This run uses the ASAP7 PDK with modified .lib files. The gates' delay, capacitance and power values were changed, so the results differ from those of the original ASAP7. The other PDK files (.lef, .gds, wire RC) are unchanged.

==> config.mk <==
export PLATFORM = asap7
export DESIGN_NAME = alu_mul_sequencer
export DESIGN_NICKNAME = d
export VERILOG_FILES = /design/src/rtl/alu_mul_sequencer_pkg.sv /design/src/rtl/alu_mul_sequencer.sv
export SDC_FILE = /design/constraint.sdc
export NUM_CORES = 1
export LEC_CHECK = 0
export BUFFER_PORTS_ARGS = -buffer_cell BUFx2_ASAP7_75t_R
export CORE_MARGIN = 0.75
export CORE_UTILIZATION = 59
export CORNER = TC
export DETAILED_ROUTE_END_ITERATION = 8
export GPL_TIMING_DRIVEN = 0
export PLACE_DENSITY = 0.95
export REMOVE_ABC_BUFFERS = 1
export SYNTH_ARGS = -nofsm -noshare
export SYNTH_HDL_FRONTEND = slang
export SYNTH_SLANG_ARGS = --single-unit
export TC_NLDM_LIB_FILES = /design/modified/asap7sc7p5t_AO_RVT_TT_nldm_211120.lib /design/modified/asap7sc7p5t_INVBUF_RVT_TT_nldm_220122.lib /design/modified/asap7sc7p5t_OA_RVT_TT_nldm_211120.lib /design/modified/asap7sc7p5t_SIMPLE_RVT_TT_nldm_211120.lib /design/modified/asap7sc7p5t_SEQ_RVT_TT_nldm_220123.lib
==> constraint.sdc <==
# times in ps, capacitances in fF
create_clock -name clk -period 485 [get_ports clk]
set_input_delay 48.5 -clock clk [delete_from_list [all_inputs] [get_ports clk]]
set_output_delay 48.5 -clock clk [all_outputs]
set_load 1 [all_outputs]
==> src/rtl/alu_mul_sequencer_pkg.sv <==
// ALU opcode codes shared by the EX-stage ALU and the multiply sequencer.
// Codes are 4 bits; consumers cast them to their own control width.
package alu_mul_sequencer_pkg;

  localparam logic [3:0] ALU_AND = 4'b0000;
  localparam logic [3:0] ALU_OR  = 4'b0001;
  localparam logic [3:0] ALU_ADD = 4'b0010;
  localparam logic [3:0] ALU_SUB = 4'b0110;
  localparam logic [3:0] ALU_SLT = 4'b0111;
  localparam logic [3:0] ALU_SLL = 4'b1000;
  localparam logic [3:0] ALU_SRL = 4'b1001;
  localparam logic [3:0] ALU_NOR = 4'b1100;
  localparam logic [3:0] ALU_XOR = 4'b1101;

endpackage

==> src/rtl/alu_mul_sequencer.sv <==
// Shift-and-add MUL (low WIDTH bits) driven through the EX ALU; 2(k+1)+2 cycles, k = top set bit of op_b.
// Pipeline stalls on busy; start is only taken in IDLE/DONE, flush aborts to IDLE.
module alu_mul_sequencer
  import alu_mul_sequencer_pkg::*;
#(
  parameter int WIDTH      = 32,
  parameter int ALU_CTRL_W = 4
) (
  input  logic                  clk,
  input  logic                  reset,
  input  logic                  start,
  input  logic                  flush,
  input  logic [WIDTH-1:0]      op_a,
  input  logic [WIDTH-1:0]      op_b,
  output logic                  busy,
  output logic                  done,
  output logic [WIDTH-1:0]      product,
  output logic [WIDTH-1:0]      alu_a,
  output logic [WIDTH-1:0]      alu_b,
  output logic [ALU_CTRL_W-1:0] alu_control,
  input  logic [WIDTH-1:0]      alu_result
);

  typedef enum logic [1:0] {
    S_IDLE  = 2'd0,
    S_ADD   = 2'd1,
    S_SHIFT = 2'd2,
    S_DONE  = 2'd3
  } state_e;

  state_e           state_q, state_d;
  logic [WIDTH-1:0] acc_q, acc_d;
  logic [WIDTH-1:0] mcand_q, mcand_d;
  logic [WIDTH-1:0] mplier_q, mplier_d;
  logic [WIDTH-1:0] product_q, product_d;
  logic             busy_q, done_q;
  logic             accept;

  assign accept = start && !flush && (state_q == S_IDLE || state_q == S_DONE);

  always_comb begin
    state_d   = state_q;
    acc_d     = acc_q;
    mcand_d   = mcand_q;
    mplier_d  = mplier_q;
    product_d = product_q;
    case (state_q)
      S_IDLE, S_DONE: begin
        state_d = S_IDLE;
        if (accept) begin
          acc_d    = '0;
          mcand_d  = op_a;
          mplier_d = op_b;
          state_d  = S_ADD;
        end
      end
      S_ADD: begin
        if (mplier_q == '0) begin
          product_d = acc_q;
          state_d   = S_DONE;
        end else begin
          if (mplier_q[0]) acc_d = alu_result;
          state_d = S_SHIFT;
        end
      end
      S_SHIFT: begin
        mcand_d  = alu_result;
        mplier_d = mplier_q >> 1;
        state_d  = S_ADD;
      end
      default: state_d = S_IDLE;
    endcase
    // Abort wins over both a new start and completion; datapath is frozen.
    if (flush) begin
      state_d   = S_IDLE;
      acc_d     = acc_q;
      mcand_d   = mcand_q;
      mplier_d  = mplier_q;
      product_d = product_q;
    end
  end

  always_ff @(posedge clk) begin
    if (reset) begin
      state_q   <= S_IDLE;
      acc_q     <= '0;
      mcand_q   <= '0;
      mplier_q  <= '0;
      product_q <= '0;
      busy_q    <= 1'b0;
      done_q    <= 1'b0;
    end else begin
      state_q   <= state_d;
      acc_q     <= acc_d;
      mcand_q   <= mcand_d;
      mplier_q  <= mplier_d;
      product_q <= product_d;
      busy_q    <= (state_d == S_ADD) || (state_d == S_SHIFT);
      done_q    <= (state_d == S_DONE);
    end
  end

  always_comb begin
    alu_a       = '0;
    alu_b       = '0;
    alu_control = ALU_CTRL_W'(ALU_ADD);
    case (state_q)
      S_ADD: begin
        alu_a = acc_q;
        alu_b = mcand_q;
      end
      S_SHIFT: begin
        alu_a       = mcand_q;
        alu_b       = WIDTH'(1);
        alu_control = ALU_CTRL_W'(ALU_SLL);
      end
      default: ;
    endcase
  end

  assign busy    = busy_q;
  assign done    = done_q;
  assign product = product_q;

endmodule

==> asap7_excerpts/config.mk <==
# Some lines of asap7/config.mk
# The design's config.mk overrides what is set with ?=.
export DONT_USE_CELLS          = *x1p*_ASAP7* *xp*_ASAP7*
export DONT_USE_CELLS          += SDF* ICG*
export IO_PLACER_H             ?= M4
export IO_PLACER_V             ?= M5
export MIN_ROUTING_LAYER       ?= M2
export MIN_CLK_ROUTING_LAYER   ?= M4
export MAX_ROUTING_LAYER       ?= M7
==> asap7_excerpts/tech.lef <==
# Some lines of asap7/lef/asap7_tech_1x_201209.lef
LAYER M1
  TYPE ROUTING ;
  DIRECTION VERTICAL ;
  PITCH 0.036 ;
  WIDTH 0.018 ;
END M1
LAYER M2
  TYPE ROUTING ;
  DIRECTION HORIZONTAL ;
  WIDTH 0.018 ;
  PITCH 0.045 0.036 ;
END M2
LAYER M3
  TYPE ROUTING ;
  DIRECTION VERTICAL ;
  PITCH 0.036 ;
  WIDTH 0.018 ;
END M3
LAYER M4
  TYPE ROUTING ;
  DIRECTION HORIZONTAL ;
  PITCH 0.048 ;
  WIDTH 0.024 ;
END M4
LAYER M5
  TYPE ROUTING ;
  DIRECTION VERTICAL ;
  PITCH 0.048 ;
  WIDTH 0.024 ;
END M5
LAYER M6
  TYPE ROUTING ;
  DIRECTION HORIZONTAL ;
  PITCH 0.064 ;
  WIDTH 0.032 ;
END M6
LAYER M7
  TYPE ROUTING ;
  DIRECTION VERTICAL ;
  PITCH 0.064 ;
  WIDTH 0.032 ;
  TYPE ROUTING ;
  DIRECTION VERTICAL ;
END M7
# Some lines of asap7/lef/asap7sc7p5t_28_R_1x_220121a.lef
SITE asap7sc7p5t
  CLASS CORE ;
  SIZE 0.054 BY 0.270 ;
END asap7sc7p5t
==> asap7_excerpts/setRC.tcl <==
# Some lines of asap7/setRC.tcl
# kohm/um and fF/um, for estimates until the routed wires are extracted.
set_layer_rc -layer M2 -resistance 4.62311E-02 -capacitance 1.84542E-01
set_layer_rc -layer M3 -resistance 3.63251E-02 -capacitance 1.53955E-01
set_layer_rc -layer M4 -resistance 2.03083E-02 -capacitance 1.89434E-01
set_layer_rc -layer M5 -resistance 1.93005E-02 -capacitance 1.71593E-01
set_layer_rc -layer M6 -resistance 1.18619E-02 -capacitance 1.76146E-01
set_layer_rc -layer M7 -resistance 1.25311E-02 -capacitance 1.47030E-01
set_wire_rc -signal -resistance 3.23151E-02 -capacitance 1.73323E-01
set_wire_rc -clock -resistance 5.13971E-02 -capacitance 1.44549E-01
==> asap7_excerpts/modified/cells.lib <==
/* modified .lib (not the original values) */
/* An excerpt, not the whole library; the values are the modified ones that the flow read. It holds,
   for a selection of cell families, the type with the most total area after synthesis of the first
   run. Some cells of the worst setup path after synthesis of the first run are included. Some of
   that path's arcs have their delay table, with only the index points near the path's slews and
   loads. The other tables are samples, cut to their first index points. All files have the units
   and conditions of the first. Other cells, attributes and tables are omitted. */
/* /design/modified/asap7sc7p5t_AO_RVT_TT_nldm_211120.lib (modified) */
library (asap7sc7p5t_AO_RVT_TT_nldm_211120) {
  delay_model : table_lookup;
  capacitive_load_unit (1,ff);
  leakage_power_unit : "1pW";
  time_unit : "1ps";
  voltage_unit : "1V";
  input_threshold_pct_fall : 50;
  input_threshold_pct_rise : 50;
  nom_voltage : 0.7;
  output_threshold_pct_fall : 50;
  output_threshold_pct_rise : 50;
  slew_lower_threshold_pct_fall : 10;
  slew_lower_threshold_pct_rise : 10;
  slew_upper_threshold_pct_fall : 90;
  slew_upper_threshold_pct_rise : 90;
  lu_table_template (delay_template_7x7_x1) {
    variable_1 : input_net_transition;
    variable_2 : total_output_net_capacitance;
  }
  power_lut_template (power_template_7x7_x1) {
    variable_1 : input_transition_time;
    variable_2 : total_output_net_capacitance;
  }
  cell (AOI211x1_ASAP7_75t_R) {
    area : 0.17496;
    leakage_power () {
      value : 115.032;
    }
    pin (Y) {
      direction : output;
      function : "(!A1 * !B * !C) + (!A2 * !B * !C)";
      max_capacitance : 46.08;
      timing () {
        related_pin : "A2";
        timing_sense : negative_unate;
        timing_type : combinational;
        cell_rise (delay_template_7x7_x1) {
          index_1 ("5, 10");
          index_2 ("0.72, 1.44");
          values ( \
            "9.42007, 12.4461", \
            "10.2563, 13.3154" \
          );
        }
      }
      internal_power () {
        related_pin : "C";
        when : "(!A1 * !A2 * !B)";
        rise_power (power_template_7x7_x1) {
          index_1 ("5, 10, 20");
          index_2 ("0.72, 1.44");
          values ( \
            "0.24415, 0.247355", \
            "0.238179, 0.241271", \
            "0.233237, 0.236572" \
          );
        }
      }
    }
    pin (A1) {
      direction : input;
      capacitance : 0.74743;
    }
    pin (A2) {
      direction : input;
      capacitance : 0.823603;
    }
    pin (B) {
      direction : input;
      capacitance : 0.801412;
    }
    pin (C) {
      direction : input;
      capacitance : 0.877413;
    }
  }
}
/* /design/modified/asap7sc7p5t_INVBUF_RVT_TT_nldm_220122.lib (modified) */
library (asap7sc7p5t_INVBUF_RVT_TT_nldm_211120) {
  lu_table_template (delay_template_7x7_x1) {
    variable_1 : input_net_transition;
    variable_2 : total_output_net_capacitance;
  }
  cell (BUFx12f_ASAP7_75t_R) {
    area : 0.26244;
    pin (Y) {
      direction : output;
      function : "A";
      max_capacitance : 368.64;
      timing () {
        related_pin : "A";
        timing_sense : positive_unate;
        timing_type : combinational;
        cell_fall (delay_template_7x7_x1) {
          index_1 ("20, 40, 80");
          index_2 ("5.76, 11.52");
          values ( \
            "14.7033, 16.3069", \
            "18.7604, 20.4169", \
            "24.3155, 26.1073" \
          );
        }
      }
    }
    pin (A) {
      direction : input;
      capacitance : 1.52287;
    }
  }
  cell (BUFx2_ASAP7_75t_R) {
    area : 0.0729;
    leakage_power () {
      value : 132.333;
    }
    pin (Y) {
      direction : output;
      function : "A";
      max_capacitance : 92.16;
    }
    pin (A) {
      direction : input;
      capacitance : 0.347281;
    }
  }
  cell (INVx1_ASAP7_75t_R) {
    area : 0.04374;
    leakage_power () {
      value : 59.8558;
    }
    pin (Y) {
      direction : output;
      function : "!A";
      max_capacitance : 46.08;
      timing () {
        related_pin : "A";
        timing_sense : negative_unate;
        timing_type : combinational;
        cell_rise (delay_template_7x7_x1) {
          index_1 ("5, 10, 20");
          index_2 ("0.72, 1.44");
          values ( \
            "8.21951, 11.7111", \
            "10.3522, 13.8229", \
            "13.7959, 18.1696" \
          );
        }
      }
    }
    pin (A) {
      direction : input;
      capacitance : 0.421551;
    }
  }
}
/* /design/modified/asap7sc7p5t_OA_RVT_TT_nldm_211120.lib (modified) */
library (asap7sc7p5t_OA_RVT_TT_nldm_211120) {
  lu_table_template (delay_template_7x7_x1) {
    variable_1 : input_net_transition;
    variable_2 : total_output_net_capacitance;
  }
  power_lut_template (power_template_7x7_x1) {
    variable_1 : input_transition_time;
    variable_2 : total_output_net_capacitance;
  }
  cell (OA211x2_ASAP7_75t_R) {
    area : 0.11664;
    leakage_power () {
      value : 278.865;
    }
    pin (Y) {
      direction : output;
      function : "(A1 * B * C) + (A2 * B * C)";
      max_capacitance : 92.16;
      timing () {
        related_pin : "A1";
        timing_sense : positive_unate;
        timing_type : combinational;
        cell_rise (delay_template_7x7_x1) {
          index_1 ("5, 10, 20");
          index_2 ("1.44, 2.88, 5.76");
          values ( \
            "18.4949, 21.4383, 26.3526", \
            "19.4855, 22.4326, 27.341", \
            "21.6615, 24.5979, 29.4918" \
          );
        }
      }
      internal_power () {
        related_pin : "C";
        when : "(!A1 * A2 * B)";
        rise_power (power_template_7x7_x1) {
          index_1 ("5, 10, 20");
          index_2 ("1.44, 2.88");
          values ( \
            "0.246309, 0.254399", \
            "0.243729, 0.252002", \
            "0.241892, 0.24953" \
          );
        }
      }
    }
    pin (A1) {
      direction : input;
      capacitance : 0.483211;
    }
    pin (A2) {
      direction : input;
      capacitance : 0.511739;
    }
    pin (B) {
      direction : input;
      capacitance : 0.389874;
    }
    pin (C) {
      direction : input;
      capacitance : 0.400409;
    }
  }
}
/* /design/modified/asap7sc7p5t_SIMPLE_RVT_TT_nldm_211120.lib (modified) */
library (asap7sc7p5t_SIMPLE_RVT_TT_nldm_211120) {
  lu_table_template (delay_template_7x7_x1) {
    variable_1 : input_net_transition;
    variable_2 : total_output_net_capacitance;
  }
  cell (AND3x1_ASAP7_75t_R) {
    area : 0.08748;
    leakage_power () {
      value : 184.391;
    }
    pin (Y) {
      direction : output;
      function : "(A * B * C)";
      max_capacitance : 46.08;
    }
    pin (A) {
      direction : input;
      capacitance : 0.542575;
    }
    pin (B) {
      direction : input;
      capacitance : 0.508774;
    }
    pin (C) {
      direction : input;
      capacitance : 0.508107;
    }
  }
  cell (AND4x1_ASAP7_75t_R) {
    area : 0.10206;
    pin (Y) {
      direction : output;
      function : "(A * B * C * D)";
      max_capacitance : 46.08;
      timing () {
        related_pin : "B";
        timing_sense : positive_unate;
        timing_type : combinational;
        cell_rise (delay_template_7x7_x1) {
          index_1 ("5, 10");
          index_2 ("0.72, 1.44");
          values ( \
            "35.2784, 40.543", \
            "36.6211, 41.8564" \
          );
        }
      }
    }
    pin (A) {
      direction : input;
      capacitance : 0.54705;
    }
    pin (B) {
      direction : input;
      capacitance : 0.508319;
    }
    pin (C) {
      direction : input;
      capacitance : 0.50536;
    }
    pin (D) {
      direction : input;
      capacitance : 0.522357;
    }
  }
  cell (MAJx2_ASAP7_75t_R) {
    area : 0.13122;
    leakage_power () {
      value : 338.223;
    }
    pin (Y) {
      direction : output;
      function : "(A * B) + (A * C) + (B * C)";
      max_capacitance : 92.16;
      timing () {
        related_pin : "A";
        timing_sense : positive_unate;
        timing_type : combinational;
        cell_rise (delay_template_7x7_x1) {
          index_1 ("5, 10, 20");
          index_2 ("1.44, 2.88, 5.76");
          values ( \
            "23.9872, 28.2436, 35.4707", \
            "25.62, 29.868, 37.0947", \
            "29.2005, 33.4319, 40.6578" \
          );
        }
      }
    }
    pin (A) {
      direction : input;
      capacitance : 0.484071;
    }
    pin (B) {
      direction : input;
      capacitance : 0.913445;
    }
    pin (C) {
      direction : input;
      capacitance : 0.776798;
    }
  }
  cell (NAND2x1_ASAP7_75t_R) {
    area : 0.08748;
    leakage_power () {
      value : 145.977;
    }
    pin (Y) {
      direction : output;
      function : "(!A) + (!B)";
      max_capacitance : 46.08;
    }
    pin (A) {
      direction : input;
      capacitance : 0.940674;
    }
    pin (B) {
      direction : input;
      capacitance : 0.940814;
    }
  }
  cell (NAND2x2_ASAP7_75t_R) {
    area : 0.1458;
    pin (Y) {
      direction : output;
      function : "(!A) + (!B)";
      max_capacitance : 92.16;
      timing () {
        related_pin : "A";
        timing_sense : negative_unate;
        timing_type : combinational;
        cell_fall (delay_template_7x7_x1) {
          index_1 ("5, 10, 20");
          index_2 ("5.76, 11.52, 23.04");
          values ( \
            "16.7433, 26.8472, 47.0132", \
            "18.397, 28.5094, 48.7037", \
            "21.3834, 31.5208, 51.7027" \
          );
        }
      }
    }
    pin (A) {
      direction : input;
      capacitance : 1.82595;
    }
    pin (B) {
      direction : input;
      capacitance : 1.93754;
    }
  }
  cell (NOR2x1_ASAP7_75t_R) {
    area : 0.08748;
    leakage_power () {
      value : 142.789;
    }
    pin (Y) {
      direction : output;
      function : "(!A * !B)";
      max_capacitance : 46.08;
      timing () {
        related_pin : "A";
        timing_sense : negative_unate;
        timing_type : combinational;
        cell_rise (delay_template_7x7_x1) {
          index_1 ("5, 10, 20");
          index_2 ("0.72, 1.44, 2.88");
          values ( \
            "7.78677, 10.1407, 14.778", \
            "9.04829, 11.4208, 16.0822", \
            "11.0512, 13.6912, 18.3776" \
          );
        }
      }
    }
    pin (A) {
      direction : input;
      capacitance : 0.841142;
    }
    pin (B) {
      direction : input;
      capacitance : 0.854431;
    }
  }
  cell (OR5x1_ASAP7_75t_R) {
    area : 0.11664;
    leakage_power () {
      value : 79.1268;
    }
    pin (Y) {
      direction : output;
      function : "(A) + (B) + (C) + (D) + (E)";
      max_capacitance : 46.08;
      timing () {
        related_pin : "A";
        timing_sense : positive_unate;
        timing_type : combinational;
        cell_rise (delay_template_7x7_x1) {
          index_1 ("5, 10");
          index_2 ("0.72, 1.44, 2.88");
          values ( \
            "18.5263, 22.1514, 28.8091", \
            "20.4656, 24.0621, 30.7002" \
          );
        }
      }
    }
    pin (A) {
      direction : input;
      capacitance : 0.516661;
    }
    pin (B) {
      direction : input;
      capacitance : 0.469667;
    }
    pin (C) {
      direction : input;
      capacitance : 0.468006;
    }
    pin (D) {
      direction : input;
      capacitance : 0.468636;
    }
    pin (E) {
      direction : input;
      capacitance : 0.505944;
    }
  }
  cell (TIELOx1_ASAP7_75t_R) {
    area : 0.04374;
    leakage_power () {
      value : 3.06284;
    }
    pin (L) {
      direction : output;
      function : "0";
    }
  }
}
/* /design/modified/asap7sc7p5t_SEQ_RVT_TT_nldm_220123.lib (modified) */
library (asap7sc7p5t_SEQ_RVT_TT_nldm_220123) {
  lu_table_template (delay_template_7x7) {
    variable_1 : input_net_transition;
    variable_2 : total_output_net_capacitance;
  }
  power_lut_template (passive_power_template_7x1) {
    variable_1 : input_transition_time;
  }
  cell (DFFHQNx1_ASAP7_75t_R) {
    area : 0.2916;
    leakage_power () {
      value : 381.363;
    }
    pin (QN) {
      direction : output;
      function : "IQN";
      max_capacitance : 46.08;
      timing () {
        related_pin : "CLK";
        timing_sense : non_unate;
        timing_type : rising_edge;
        cell_rise (delay_template_7x7) {
          index_1 ("5, 10, 20");
          index_2 ("0.72, 1.44");
          values ( \
            "52.043, 57.4519", \
            "53.9585, 59.3736", \
            "57.5753, 62.9918" \
          );
        }
      }
    }
    pin (CLK) {
      direction : input;
      capacitance : 0.384536;
      internal_power () {
        when : "(!D * !QN)";
        fall_power (passive_power_template_7x1) {
          index_1 ("5, 10");
          values ( \
            "0.568099, 0.564701" \
          );
        }
      }
    }
    pin (D) {
      direction : input;
      capacitance : 0.452646;
    }
    ff (IQN,IQNN) {
      clocked_on : "CLK";
      next_state : "!D";
    }
  }
}
The following results are with the modified .lib, not the original.
Word level (Yosys, flattened, before mapping)
Index checks and enable logic that the tools add are counted.
{"block": "op_classes", "eq_ne": 9, "muxes": 15, "bitwise": 1, "n_reduce_logical": 13}
{"op": "case mux 32 bit (2 select lines)", "n": 5}
{"op": "two-way mux 32 bit", "n": 5}
{"op": "zero test 32 bit", "n": 1}
{"op": "== test 2 bit, second input constant", "n": 4}
{"op": "!= test 2 bit, second input constant", "n": 3}
{"op": "case mux 2 bit (3 select lines)", "n": 1}
{"op": "AND reduction 3 bit", "n": 2}
{"op": "AND reduction 5 bit", "n": 1}
{"op": "== test 2 x 1 -> 1 bit, second input constant", "n": 2}
{"op": "two-way mux 4 bit", "n": 1}
{"op": "nonzero test 2 bit", "n": 2}
{"op": "logical AND 1 bit", "n": 2}
{"op": "zero test 2 bit", "n": 1}
{"op": "logical OR 1 bit", "n": 2}
{"op": "two-way mux 1 bit", "n": 2}
{"op": "two-way mux 2 bit", "n": 1}
{"op": "OR reduction 2 bit", "n": 1}
{"op": "zero test 1 bit", "n": 1}
{"op": "NOT 1 bit", "n": 1}
{"block": "totals", "reg_bits": 132, "in_bits": 100, "output_inout_bits": 102, "wordCells": 45}

Logic depth before layout (Yosys ltp)
Gate-level depths: netlist of the first run.
{"block": "logic_depth", "word_depth": 8, "ltp_mapped": 8, "mapped_depth_nobuf": 6}

Least setup slack after synthesis of the first run
Ideal clock, no wire load.
{"block": "synth_path", "path_type": "flip-flop to flip-flop", "start": "reg mplier_q[0]", "end": "reg product_q[10], in the netlist product[10]", "setup_ps": 22.8, "t_arrival_ps": 253.6, "required_time_ps": 462.2, "setup_slack_ps": 208.6, "stages_incl_launch_ff": 9, "path_buffers": 3, "period_less_slack_ps": 276.4, "cell_sequence": "DFFHQNx1 BUFx6f AND4x1 AND5x1 AND4x1 BUFx6f NAND2x2 BUFx12f AOI211x1"}
{"block": "synth_via", "elab_chain_len": 2}
{"item": "start: declaration", "line": "alu_mul_sequencer.sv:34", "rtl": "logic [WIDTH-1:0] mplier_q, mplier_d;"}
{"item": "start signal: assignment", "line": "alu_mul_sequencer.sv:96", "rtl": "mplier_q <= mplier_d;"}
{"item": "zero test 32 bit", "line": "alu_mul_sequencer.sv:58", "rtl": "if (mplier_q == '0) begin"}
{"item": "AND reduction 3 bit (no source line)"}
{"item": "end signal: assignment", "line": "alu_mul_sequencer.sv:97", "rtl": "product_q <= product_d;"}
{"item": "end: declaration", "line": "alu_mul_sequencer.sv:35", "rtl": "logic [WIDTH-1:0] product_q, product_d;"}
Every way passes these cells.
A chain may end at the register's enable or synchronous reset.

Worst setup path in the final report of the first run
{"block": "layout_path", "start": "reg mplier_q[0]", "end": "reg busy_q, in the netlist busy"}
{"block": "layout_via", "elab_chain_len": 6, "word_cells_on_any_way": 7, "classes_between": "eq/ne (2); mux (3); reduce/logical (2)"}
{"item": "zero test 32 bit (*)", "line": "alu_mul_sequencer.sv:58"}
{"item": "two-way mux 1 bit (*)", "line": "alu_mul_sequencer.sv:58"}
{"item": "case mux 2 bit (3 select lines) (*)", "line": "alu_mul_sequencer.sv:47", "rtl": "case (state_q)"}
{"item": "two-way mux 2 bit (*)", "line": "alu_mul_sequencer.sv:74", "rtl": "if (flush) begin"}
{"item": "== test 2 x 1 -> 1 bit / == test 2 bit (equally long branches)", "line": "alu_mul_sequencer.sv:98", "rtl": "busy_q <= (state_d == S_ADD) || (state_d == S_SHIFT);"}
{"item": "logical OR 1 bit (*)", "line": "alu_mul_sequencer.sv:98"}
{"item": "end signal: assignment", "line": "alu_mul_sequencer.sv:98"}
{"item": "end: declaration", "line": "alu_mul_sequencer.sv:36", "rtl": "logic busy_q, done_q;"}
Mark *: on every way between the ends. The rest lies on a longest branch, timed or not.

Cells and area after synthesis of the first run, for the excerpt's cell types
{"cell": "DFFHQNx1", "n": 132, "total_area_um2": 38.491}
{"cell": "AOI211x1", "n": 95, "total_area_um2": 16.621}
{"cell": "OA211x2", "n": 63, "total_area_um2": 7.348}
{"cell": "NAND2x1", "n": 66, "total_area_um2": 5.774}
{"cell": "NOR2x1", "n": 66, "total_area_um2": 5.774}
{"cell": "BUFx2", "n": 74, "total_area_um2": 5.395}
{"cell": "OR5x1", "n": 32, "total_area_um2": 3.732}
{"cell": "INVx1", "n": 71, "total_area_um2": 3.106}
{"cell": "AND3x1", "n": 33, "total_area_um2": 2.887}
{"cell": "BUFx12f", "n": 3, "total_area_um2": 0.787}
{"cell": "AND4x1", "n": 5, "total_area_um2": 0.510}
{"cell": "MAJx2", "n": 2, "total_area_um2": 0.262}
{"cell": "NAND2x2", "n": 1, "total_area_um2": 0.146}
{"cell": "TIELOx1", "n": 1, "total_area_um2": 0.044}
{"cell": "types not in the excerpt (11)", "n": 89, "total_area_um2": 10.979}
{"cell": "total", "n": 733, "total_area_um2": 101.856}

Slew, load and delay along the worst setup path after synthesis of the first run
Ideal clock, no wire load.
{"block": "synth_launch", "path_type": "flip-flop to flip-flop", "launch_clk_at_ps": 0.0}
{"cell": "DFFHQNx1", "pins": "CLK -> QN", "edges": "rise -> rise", "input_slew_ps": 0.0, "fanout": 1, "output_load_fF": 0.78, "arc_delay_ps": 50.6, "out_arrival_ps": 50.6}
{"cell": "BUFx6f", "pins": "A -> Y", "edges": "rise -> rise", "input_slew_ps": 20.5, "fanout": 8, "output_load_fF": 3.77, "arc_delay_ps": 14.0, "out_arrival_ps": 64.6}
{"cell": "AND4x1", "pins": "B -> Y", "edges": "rise -> rise", "input_slew_ps": 6.9, "fanout": 1, "output_load_fF": 0.46, "arc_delay_ps": 33.9, "out_arrival_ps": 98.5}
{"cell": "AND5x1", "pins": "E -> Y", "edges": "rise -> rise", "input_slew_ps": 16.1, "fanout": 1, "output_load_fF": 0.52, "arc_delay_ps": 51.9, "out_arrival_ps": 150.4}
{"cell": "AND4x1", "pins": "D -> Y", "edges": "rise -> rise", "input_slew_ps": 19.1, "fanout": 1, "output_load_fF": 0.78, "arc_delay_ps": 40.7, "out_arrival_ps": 191.1}
{"cell": "BUFx6f", "pins": "A -> Y", "edges": "rise -> rise", "input_slew_ps": 19.1, "fanout": 8, "output_load_fF": 6.20, "arc_delay_ps": 15.1, "out_arrival_ps": 206.2}
{"cell": "NAND2x2", "pins": "A -> Y", "edges": "rise -> fall", "input_slew_ps": 9.2, "fanout": 6, "output_load_fF": 7.13, "arc_delay_ps": 20.5, "out_arrival_ps": 226.7}
{"cell": "BUFx12f", "pins": "A -> Y", "edges": "fall -> fall", "input_slew_ps": 33.6, "fanout": 10, "output_load_fF": 8.24, "arc_delay_ps": 18.2, "out_arrival_ps": 244.9}
{"cell": "AOI211x1", "pins": "A2 -> Y", "edges": "fall -> rise", "input_slew_ps": 7.4, "fanout": 1, "output_load_fF": 0.45, "arc_delay_ps": 8.7, "out_arrival_ps": 253.6}
{"block": "synth_capture", "t_arrival_ps": 253.6, "required_time_ps": 462.2, "setup_slack_ps": 208.6}

The following results are with the modified .lib, not the original.
==> results_dict.tcl, run 1 <==
set metrics [dict create \
    drv_slew 0 \
    ios 202 \
    grt_use_m4 0.0419 \
    ys_top_cells_by_area "DFFHQNx1 38%, AOI211x1 16%, OA211x2 7.2%, NAND2x1 5.7%, NOR2x1 5.7%" \
    antenna_cells 0 \
    start_util 0.599 \
    viasPerCell 7.75 \
    top_usage_layer "M2" \
    die_w_um 14.6 \
    slowest_delay_ps 118 \
    switching_share 0.176 \
    post_drt_wl_per_cell_um 2.31 \
    skew_ps 3.33 \
    min_period_over_period 0.943 \
    slowest_stage "DFFHQNx3" \
    seqPwrFrac 0.359 \
    cts_setup_buffers 0 \
    leakagePower_nw 156 \
    multiInputGateArea_um2 53.4 \
    drtPass1Iterations 4 \
    finalHoldViolCount 0 \
    internal-power_uw 816 \
    m3_usage 0.265 \
    cp-end-kind "flip-flop" \
    tns_ps 0 \
    worstPathArrival_ps 499 \
    netlist_area_um2 102 \
    clock_sinks 132 \
    synthCells 733 \
    synth_top_area_frac 0.378 \
    synth_area_per_cell_um2 0.139 \
    worst_pin_slew_ps 232 \
    num-fill-cells 754 \
    seqCellArea_um2 38.5 \
    timing.rr.start "mplier_q[0]" \
    p_switching_uw 174 \
    clkPwrFrac 0.533 \
    synth_seq_cells 132 \
    placed_cells_incl_taps 967 \
    final_nets 991 \
    r2r.worst_path.cells 7 \
    drive_above_1_share 0.403 \
    crit_chain "AND4x1 -> AND5x1 -> AND4x1 -> BUFx12f -> BUFx12f -> NAND2x2 -> AND2x4" \
    instances_no_fill 999 \
    totalWireLength_um 2310 \
    cts_made_buffers 17 \
    r2r_slack_ps 28 \
    status "finished clean" \
    core_area_um2 170 \
    hp-class "primary input to flip-flop" \
    place_ws_ps -78.3 \
    power.total_uw 991 \
    grt_max_degree 64 \
    synthSimpleGateAreaFrac 0.201 \
    required_ps 527 \
    gp_congestion 0.567 \
    powerDensity_nw_per_um2 7980 \
    critPathLaunch "mplier_q[0]" \
    yosysTopAreaCell "DFFHQNx1" \
    slew_headroom 0.276 \
    gr-total-overflow 0 \
    yosys.cell_types.count 25 \
    yosysSeqAreaShare 0.378 \
    grtUsageTotal 0.131 \
    root_buffer "BUFx4" \
    fp.dieH_um 14.6 \
    synth-compound-area-share 0.319 \
    htreeDepth 4 \
    dieArea_um2 214 \
    grt_pass1_wl_um 3610 \
    peakVddDrop_v 0.00519 \
    dpl.hpwl_um 1520 \
    critPathTopFamily "simple AND/OR/NAND/NOR gates" \
    final_antenna_net_count 0 \
    clk_latency_ps 47 \
    final-setup-viol-count 0 \
    p_comb_frac 0.108 \
    via_count 7741 \
    start_kind "flip-flop" \
    cp_max_fo 35 \
    crit_type "flip-flop to flip-flop" \
    synth_fa_ha_area_frac 0.00258 \
    drc 0 \
    timing.rr.end "busy" \
    crit_end "busy" \
    num_rows 48 \
    cts_buffer_depth 2 \
    clk_pin_slew_ps 10 \
    drtIter0Drc 170 \
    syn2layout_area_growth_pct 21.9 \
    use_m2 0.301 \
    synth_xor_area_frac 0 \
    grt_pass1_vias 7345 \
    drv_cap 0 \
    hp-start "reset" \
    setup_slack_ps 27.6 \
    clock.fmax_ghz 2.19 \
    synth_warnings 1 \
    period_minus_slack_ps 457 \
    crit_buf_inv 2 \
    synth_comb_area_leader "compound AO/OA/AOI/OAI gates" \
    worst-path-stages 7 \
    cts_tree "built" \
    numPortBuffers 199 \
    rsz0062_at_grt "no" \
    fin_util 0.730 \
]
stage by stage:
| stage | cell area, um^2 | hold WS (ps) |
|---|---|---|
| 6_report | 124 | 21.3 |
| 5_1_grt | 124 | 20.2 |
| 4_1_cts | 124 | 22.3 |
| 3_5_place_dp | 117 | 54.7 |
| 3_3_place_gp | 112 | 54.8 |
| 2_1_floorplan | 95.0 | 41.0 |
cell usage in the layout (no fill, tap or decap), types with 2 or more instances in the layout:
cell	Yosys	layout
MAJx2	2	2
OA211x2	63	63
BUFx24	0	5
AND3x4	2	2
BUFx10	0	16
NAND2x1	66	66
OR5x1	32	32
BUFx2	74	198
BUFx12f	3	9
INVx1	71	70
OAI22x1	32	32
AOI211x1	95	95
OA21x2	35	35
AND4x1	5	5
BUFx16f	0	5
AND2x2	5	5
OR3x1	2	2
TIELOx1	1	2
NOR2x1	66	66
BUFx6f	5	8
AND5x1	4	4
AND3x1	33	33
NAND2x2	1	2
INVx5	0	4
DFFHQNx1	132	130
logic make-up (layout without fill, tap and decap cells):
group	after synthesis	count (layout)
AOI/OAI and AO/OA	227	227
adders and majority gates	2	2
buffers and inverters	154	322
DFF	132	132
other	1	2
and+or+nand+nor	217	218
worst min path at each step:
stage	endpoint	slack (ps)	cells after the start
after global placement	product[1]	55	1
after floorplan	mcand_q[0]	41	1
after detailed placement	product[30]	55	1
after CTS	product[6]	22	2
after global routing	product[6]	20	2
final	mcand_q[6]	21	2
timing repair:
item | 4_1_cts | 5_1_grt
gates resized for setup | 3 | 1
hold buffers | 0 | 0
endpoints found under the setup margin | 79 | 1
gates cloned | 1 | 0
power groups by stage:
stage               sequential, mW  clock, mW  combinational [mW]
floorplan                    0.359          0              0.0588
global placement             0.361          0               0.100
detailed placement           0.361          0               0.106
CTS                          0.356      0.529               0.107
global route                 0.356      0.538               0.111
finish                       0.356      0.528               0.107
flip-flops by register name, summed over array words and instances (netlist names):
register,cells
product,32
busy,1
acc_q,32
mplier_q,32
mcand_q,32
state_q,2
done,1
synthesized netlist by cell type (all sizes together):
| cell | number |
|---|---|
| AND2 | 6 |
| AND3 | 35 |
| AND4 | 5 |
| AND5 | 4 |
| AOI211 | 95 |
| AOI221 | 1 |
| BUF | 82 |
| DFFHQN | 132 |
| INV | 72 |
| MAJ | 2 |
| NAND2 | 67 |
| NOR2 | 66 |
| OA21 | 35 |
| OA211 | 63 |
| OAI21 | 1 |
| OAI22 | 32 |
| OR3 | 2 |
| OR5 | 32 |
| TIELO | 1 |
final cells by class:
type	instances	area share
Multi-Input combinational cell	447	0.430
Sequential cell	132	0.310
Timing Repair Buffer	219	0.156
Clock buffer	24	0.0471
Inverter	72	0.0258
Tap cell	96	0.0225
Clock inverter	7	0.00740
Tie cell	2	0.000705
layer usage:
layer | part of all wire | wire length [um]
M7 | 0 | 0
M6 | 0 | 0
M5 | 0.030 | 70
M4 | 0.12 | 275
M3 | 0.49 | 1130
M2 | 0.36 | 825
Power figures use the tool's default switching activity.
==> run 2: changes to the inputs <==
--- a/config.mk
+++ b/config.mk
@@ -5,9 +5,10 @@
 export SDC_FILE = /design/constraint.sdc
 export NUM_CORES = 1
 export LEC_CHECK = 0
+export ABC_AREA = 1
 export BUFFER_PORTS_ARGS = -buffer_cell BUFx2_ASAP7_75t_R
 export CORE_MARGIN = 0.75
-export CORE_UTILIZATION = 59
+export CORE_UTILIZATION = 60
 export CORNER = TC
 export DETAILED_ROUTE_END_ITERATION = 8
 export GPL_TIMING_DRIVEN = 0
The following results are with the modified .lib, not the original.
==> run 2 against run 1 <==
Effect of this change: worst setup slack gained 8.5 ps; final cell count grew 22%; critical endpoint is now product[11]; largest power group unchanged; die area grew 6.8%.
==> results_dict.tcl, run 2 <==
set metrics [dict create \
    status "finished clean" \
    peakVddDrop_v 0.00386 \
    finalHoldViolCount 0 \
    layout_commonest_cell "BUFx2" \
    viasPerCell 6.83 \
    totalWireLength_um 2300 \
    drtIter0Drc 113 \
    drv_slew 0 \
    ys_top_cells_by_area "DFFHQNx1 35%, NOR2x1 9.8%, AO21x1 7.6%, AOI21x1 6.8%, INVx1 6.8%" \
    drtPass1Iterations 4 \
    clk_pin_slew_ps 10 \
    hp-class "primary input to flip-flop" \
    netlist_top_cells_count "173 x INVx1, 132 x DFFHQNx1, 125 x NOR2x1" \
    clock.fmax_ghz 2.23 \
    cp_common_cell "NOR2x1" \
    leakagePower_nw 163 \
    powerDensity_nw_per_um2 7590 \
    cts_made_buffers 17 \
    clock_sinks 132 \
    syn2layout_area_growth_pct 18.4 \
    route.m3.wl_um 1140 \
    ys_async_sr_fraction 0 \
    via_count 8356 \
    numPortBuffers 199 \
    final-setup-viol-count 0 \
    worst_pin_slew_ps 307 \
    slowest_delay_ps 108 \
    final_nets 1210 \
    grt_max_degree 67 \
    synth_most_common_cell "INVx1" \
    placed_cells_incl_taps 1189 \
    crit_chain "INVx1 -> NOR2x2 -> INVx3 -> NOR2x1 -> INVx2 -> NOR3x2 -> OAI21x1 -> NOR2x1" \
    min_period_over_period 0.926 \
    gr-total-overflow 0 \
    required_ps 525 \
    grtUsageTotal 0.121 \
    wl_m4_um 258 \
    synthFlopType "DFFHQNx1" \
    yosys.cell_types.count 23 \
    synth_warnings 1 \
    start_kind "flip-flop" \
    post_drt_wl_per_cell_um 1.88 \
    num_rows 50 \
    synthCells 957 \
    instances_no_fill 1223 \
    cts_buffer_depth 2 \
    antenna_cells 0 \
    cp-end-kind "flip-flop" \
    rsz0062_at_grt "no" \
    crit_type "flip-flop to flip-flop" \
    root_buffer "BUFx4" \
    start_util 0.606 \
    yosysTopAreaCell "DFFHQNx1" \
    m2_length_um 810 \
    netlist_area_um2 111 \
    period_minus_slack_ps 449 \
    slew_headroom 0.0395 \
    drv_cap 0 \
    tns_ps 0 \
    slowest_stage "INVx2" \
    synth_top_area_frac 0.346 \
    final_antenna_net_count 0 \
    skew_ps 3.32 \
    postCtsHoldBufs 0 \
    yosysSeqAreaShare 0.346 \
    grt_pass1_wl_um 3630 \
    fp.dieH_um 15.1 \
    grt_pass1_vias 8021 \
    drive_above_1_share 0.336 \
    dieArea_um2 229 \
    drc 0 \
    cp_max_fo 35 \
    synth_seq_cells 132 \
    synth_area_per_cell_um2 0.116 \
    gp_congestion 0.544 \
    die_w_um 15.1 \
    dpl.hpwl_um 1510 \
    htreeDepth 4 \
    core_area_um2 184 \
    cts_tree "built" \
    clk_latency_ps 47 \
    layout_common_cells "199 x BUFx2, 172 x INVx1, 132 x DFFHQNx1" \
    ios 202 \
    worstPathArrival_ps 488 \
]
==> run 2: repair_timing <==
item                                    CTS  global route
endpoints found under the hold margin     0             0
pin swaps                                 0             2
gates resized for setup                   3             1
gates cloned                              0             2
endpoints found under the setup margin   96            96
setup buffers                             0             0
==> run 2: layout make-up <==
type	instances	area, um^2
fillers	877	51.9
well taps	100	2.92
clock buffers	23	5.06
clock inverters	9	1.27
inverters	180	8.12
multi-input cells	573	59.8
tie cells	2	0.0875
repair buffers	204	16.1
flip-flops and latches	132	38.5
==> run 2: kinds of logic after synthesis <==
family / count (synthesis) / share of synthesized area
simple gates: 248 / 0.219
flops: 132 / 0.346
compound gates: 323 / 0.313
other cells: 1 / 0.000393
buf+inv: 253 / 0.122
==> run 2: power by group <==
group / switching [mW] / leakage, nW / internal, mW
clock: 0.114 / 8.66 / 0.355
sequential: 0.0143 / 49.0 / 0.350
combinational: 0.0781 / 105 / 0.0895
total: 0.207 / 163 / 0.794
==> run 2: routing by layer <==
| metal | global-route usage | share of wire | vias up |
|---|---|---|---|
| M1 | - | - | 3359 |
| M2 | 0.261 | 0.35 | 4323 |
| M3 | 0.252 | 0.50 | 553 |
| M4 | 0.0398 | 0.11 | 121 |
| M5 | 0.0345 | 0.037 | 0 |
| M6 | 0 | 0 | 0 |
| M7 | 0 | 0 | - |
==> run 2: worst paths after layout <==
kind	depth (start not counted)	slack [ps]	to	start
setup / recovery	8	36	product[11]	state_q[1]
setup reg to reg	8	36	product[11]	state_q[1]
hold / removal	4	28	mcand_q[23]	op_a[23]
hold reg to reg	2	61	mcand_q[0]	mcand_q[0]
==> run 2: critical path: cells and delay by family (launching register included) <==
kind	cells	cell delay, ps
buffers and inverters	3	189
AND/OR/NAND/NOR	4	140
flip-flops	1	63
AO/OA/AOI/OAI	1	20
==> run 2: stage by stage <==
stage	worst slack [ps]	utilization	total power, mW	area [um^2]	hold slack (ps)
6_report	36.1	0.718	1.00	132	28.2
5_1_grt	12.3	0.718	1.02	132	25.9
4_1_cts	7.29	0.716	1.00	131	27.3
3_5_place_dp	-38.5	0.680	0.536	125	60.8
3_3_place_gp	-219	0.671	0.534	123	58.3
2_1_floorplan	-113	-	0.492	106	40.4
==> run 3: changes to the inputs <==
--- a/config.mk
+++ b/config.mk
@@ -7,12 +7,13 @@
 export LEC_CHECK = 0
 export ABC_AREA = 1
 export BUFFER_PORTS_ARGS = -buffer_cell BUFx2_ASAP7_75t_R
-export CORE_MARGIN = 0.75
+export CORE_MARGIN = 2.5
 export CORE_UTILIZATION = 60
 export CORNER = TC
 export DETAILED_ROUTE_END_ITERATION = 8
 export GPL_TIMING_DRIVEN = 0
 export PLACE_DENSITY = 0.95
+export RECOVER_POWER = 50
 export REMOVE_ABC_BUFFERS = 1
 export SYNTH_ARGS = -nofsm -noshare
 export SYNTH_HDL_FRONTEND = slang
The following results are with the modified .lib, not the original.
==> run 3 against run 2 <==
Effect of this change: worst hold slack better by 0.062 ps; global-route usage is 2.9 points lower; core utilization is 1.5 points higher; clock power is 4% higher; critical path depth is 2 lower; combinational power hardly changed; register-to-register slack better by 12 ps; worst setup slack better by 12 ps; sequential power hardly changed; die area is 52% higher; highest routed layer unchanged.
==> results_dict.tcl, run 3 (synthesized netlist as in run 2, its figures left out) <==
set metrics [dict create \
    fin_area_um2 131 \
    cts_made_buffers 17 \
    drive_above_1_share 0.335 \
    layout_common_cells "203 x BUFx2, 173 x INVx1, 132 x DFFHQNx1" \
    slowest_stage "NAND2x1" \
    grt_max_degree 67 \
    grtUsageTotal 0.0919 \
    powerDensity_nw_per_um2 7780 \
    crit_buf_inv 2 \
    post_drt_wl_per_cell_um 2.19 \
    cp_max_fo 33 \
    viasPerCell 6.85 \
    r2r_slack_ps 48 \
    clock.fmax_ghz 2.29 \
    numPortBuffers 199 \
    required_ps 515 \
    cts_tree "built" \
    cts_buffer_depth 2 \
    peakVddDrop_v 0.00370 \
    drv_slew 0 \
    finalHoldViolCount 0 \
    dieArea_um2 347 \
    drv_cap 0 \
    clock_sinks 132 \
    fin_hold_ws_ps 28.3 \
    hp-class "primary input to flip-flop" \
    gp_congestion 0.536 \
    start_util 0.621 \
    dpl.hpwl_um 1890 \
    status "finished clean" \
    skew_ps 3.42 \
    slowest_delay_ps 157 \
    start_kind "flip-flop" \
    crit_chain "INVx1 -> NOR2x1 -> INVx3 -> OA21x2 -> NAND2x1 -> OA211x2" \
    die_w_um 18.6 \
    grt_pass1_wl_um 4090 \
    critPathTopFamily "simple AND/OR/NAND/NOR gates" \
    antenna_cells 0 \
    totalWireLength_um 2680 \
    gr-total-overflow 0 \
    final-setup-viol-count 0 \
    htreeDepth 4 \
    syn2layout_area_growth_pct 18.0 \
    placedInstanceArea_um2 125 \
    rsz0062_at_grt "no" \
    drtIter0Drc 167 \
    period_minus_slack_ps 437 \
    via_count 8367 \
    root_buffer "BUFx4" \
    fin_util 0.733 \
    fp.dieH_um 18.6 \
    drc 0 \
    worst_pin_slew_ps 284 \
    final_antenna_net_count 0 \
    clk_latency_ps 47 \
    slew_headroom 0.113 \
    layout_commonest_cell "BUFx2" \
    cp-end-kind "flip-flop" \
    min_period_over_period 0.901 \
    num_rows 49 \
    grt_pass1_vias 8014 \
    clk_pin_slew_ps 10 \
    power.total_mw 1.02 \
    ios 202 \
    core_area_um2 179 \
    drtPass1Iterations 4 \
    crit_type "flip-flop to flip-flop" \
    final_nets 1211 \
    leakagePower_nw 161 \
    worstPathArrival_ps 467 \
]
## run 3: worst register-to-register path: cells and delay by family, from the launching register on
kind	cells	stage delay [ps]
simple gates	2	186
flops	1	63
compound gates	2	110
buf+inv	2	63
## run 3: final cells by class
type | count | area [um^2]
multi-input cells | 571 | 59.3
fillers | 852 | 47.9
flip-flops and latches | 132 | 38.5
repair buffers | 207 | 16.1
inverters | 180 | 8.09
clock buffers | 25 | 5.41
well taps | 98 | 2.86
clock inverters | 7 | 1.14
tie cells | 2 | 0.0875
## run 3: metrics by stage
stage / setup TNS (ps) / std cells / worst slack (ps)
global route: 0 / 1222 / 36.1
global placement: -18462 / 1182 / -226
floorplan: -6814 / 885 / -113
CTS: 0 / 1220 / 7.20
finish: 0 / 1222 / 47.8
detailed placement: -2542 / 1188 / -31.1
## run 3: metal layers
metal	up-vias	wire length, um	share of wire	global-route usage
M2	4306	837	0.31	0.174
M4	138	362	0.14	0.0490
M1	3359	-	-	-
M6	0	0	0	0
M7	-	0	0	0
M5	0	237	0.089	0.0519
M3	564	1240	0.46	0.178
## run 3: power breakdown
part | leakage (nW) | switching [mW] | internal, mW
combinational | 103 | 0.0773 | 0.0913
clock | 9.01 | 0.115 | 0.374
sequential | 49.0 | 0.0141 | 0.350
total | 161 | 0.207 | 0.815
## run 3: worst paths after layout
path	from	to	cells after the start
max reg2reg	state_q[1]	acc_q[1]	6
max	state_q[1]	acc_q[1]	6
min reg2reg	mplier_q[0]	mplier_q[0]	2
min	alu_result[27]	mcand_q[27]	4
## run 3: timing repair
item | CTS | global route
pin swaps | 0 | 1
hold buffers | 0 | 0
resized for setup | 3 | 1
setup buffers | 0 | 0
setup endpoints to repair | 96 | 1
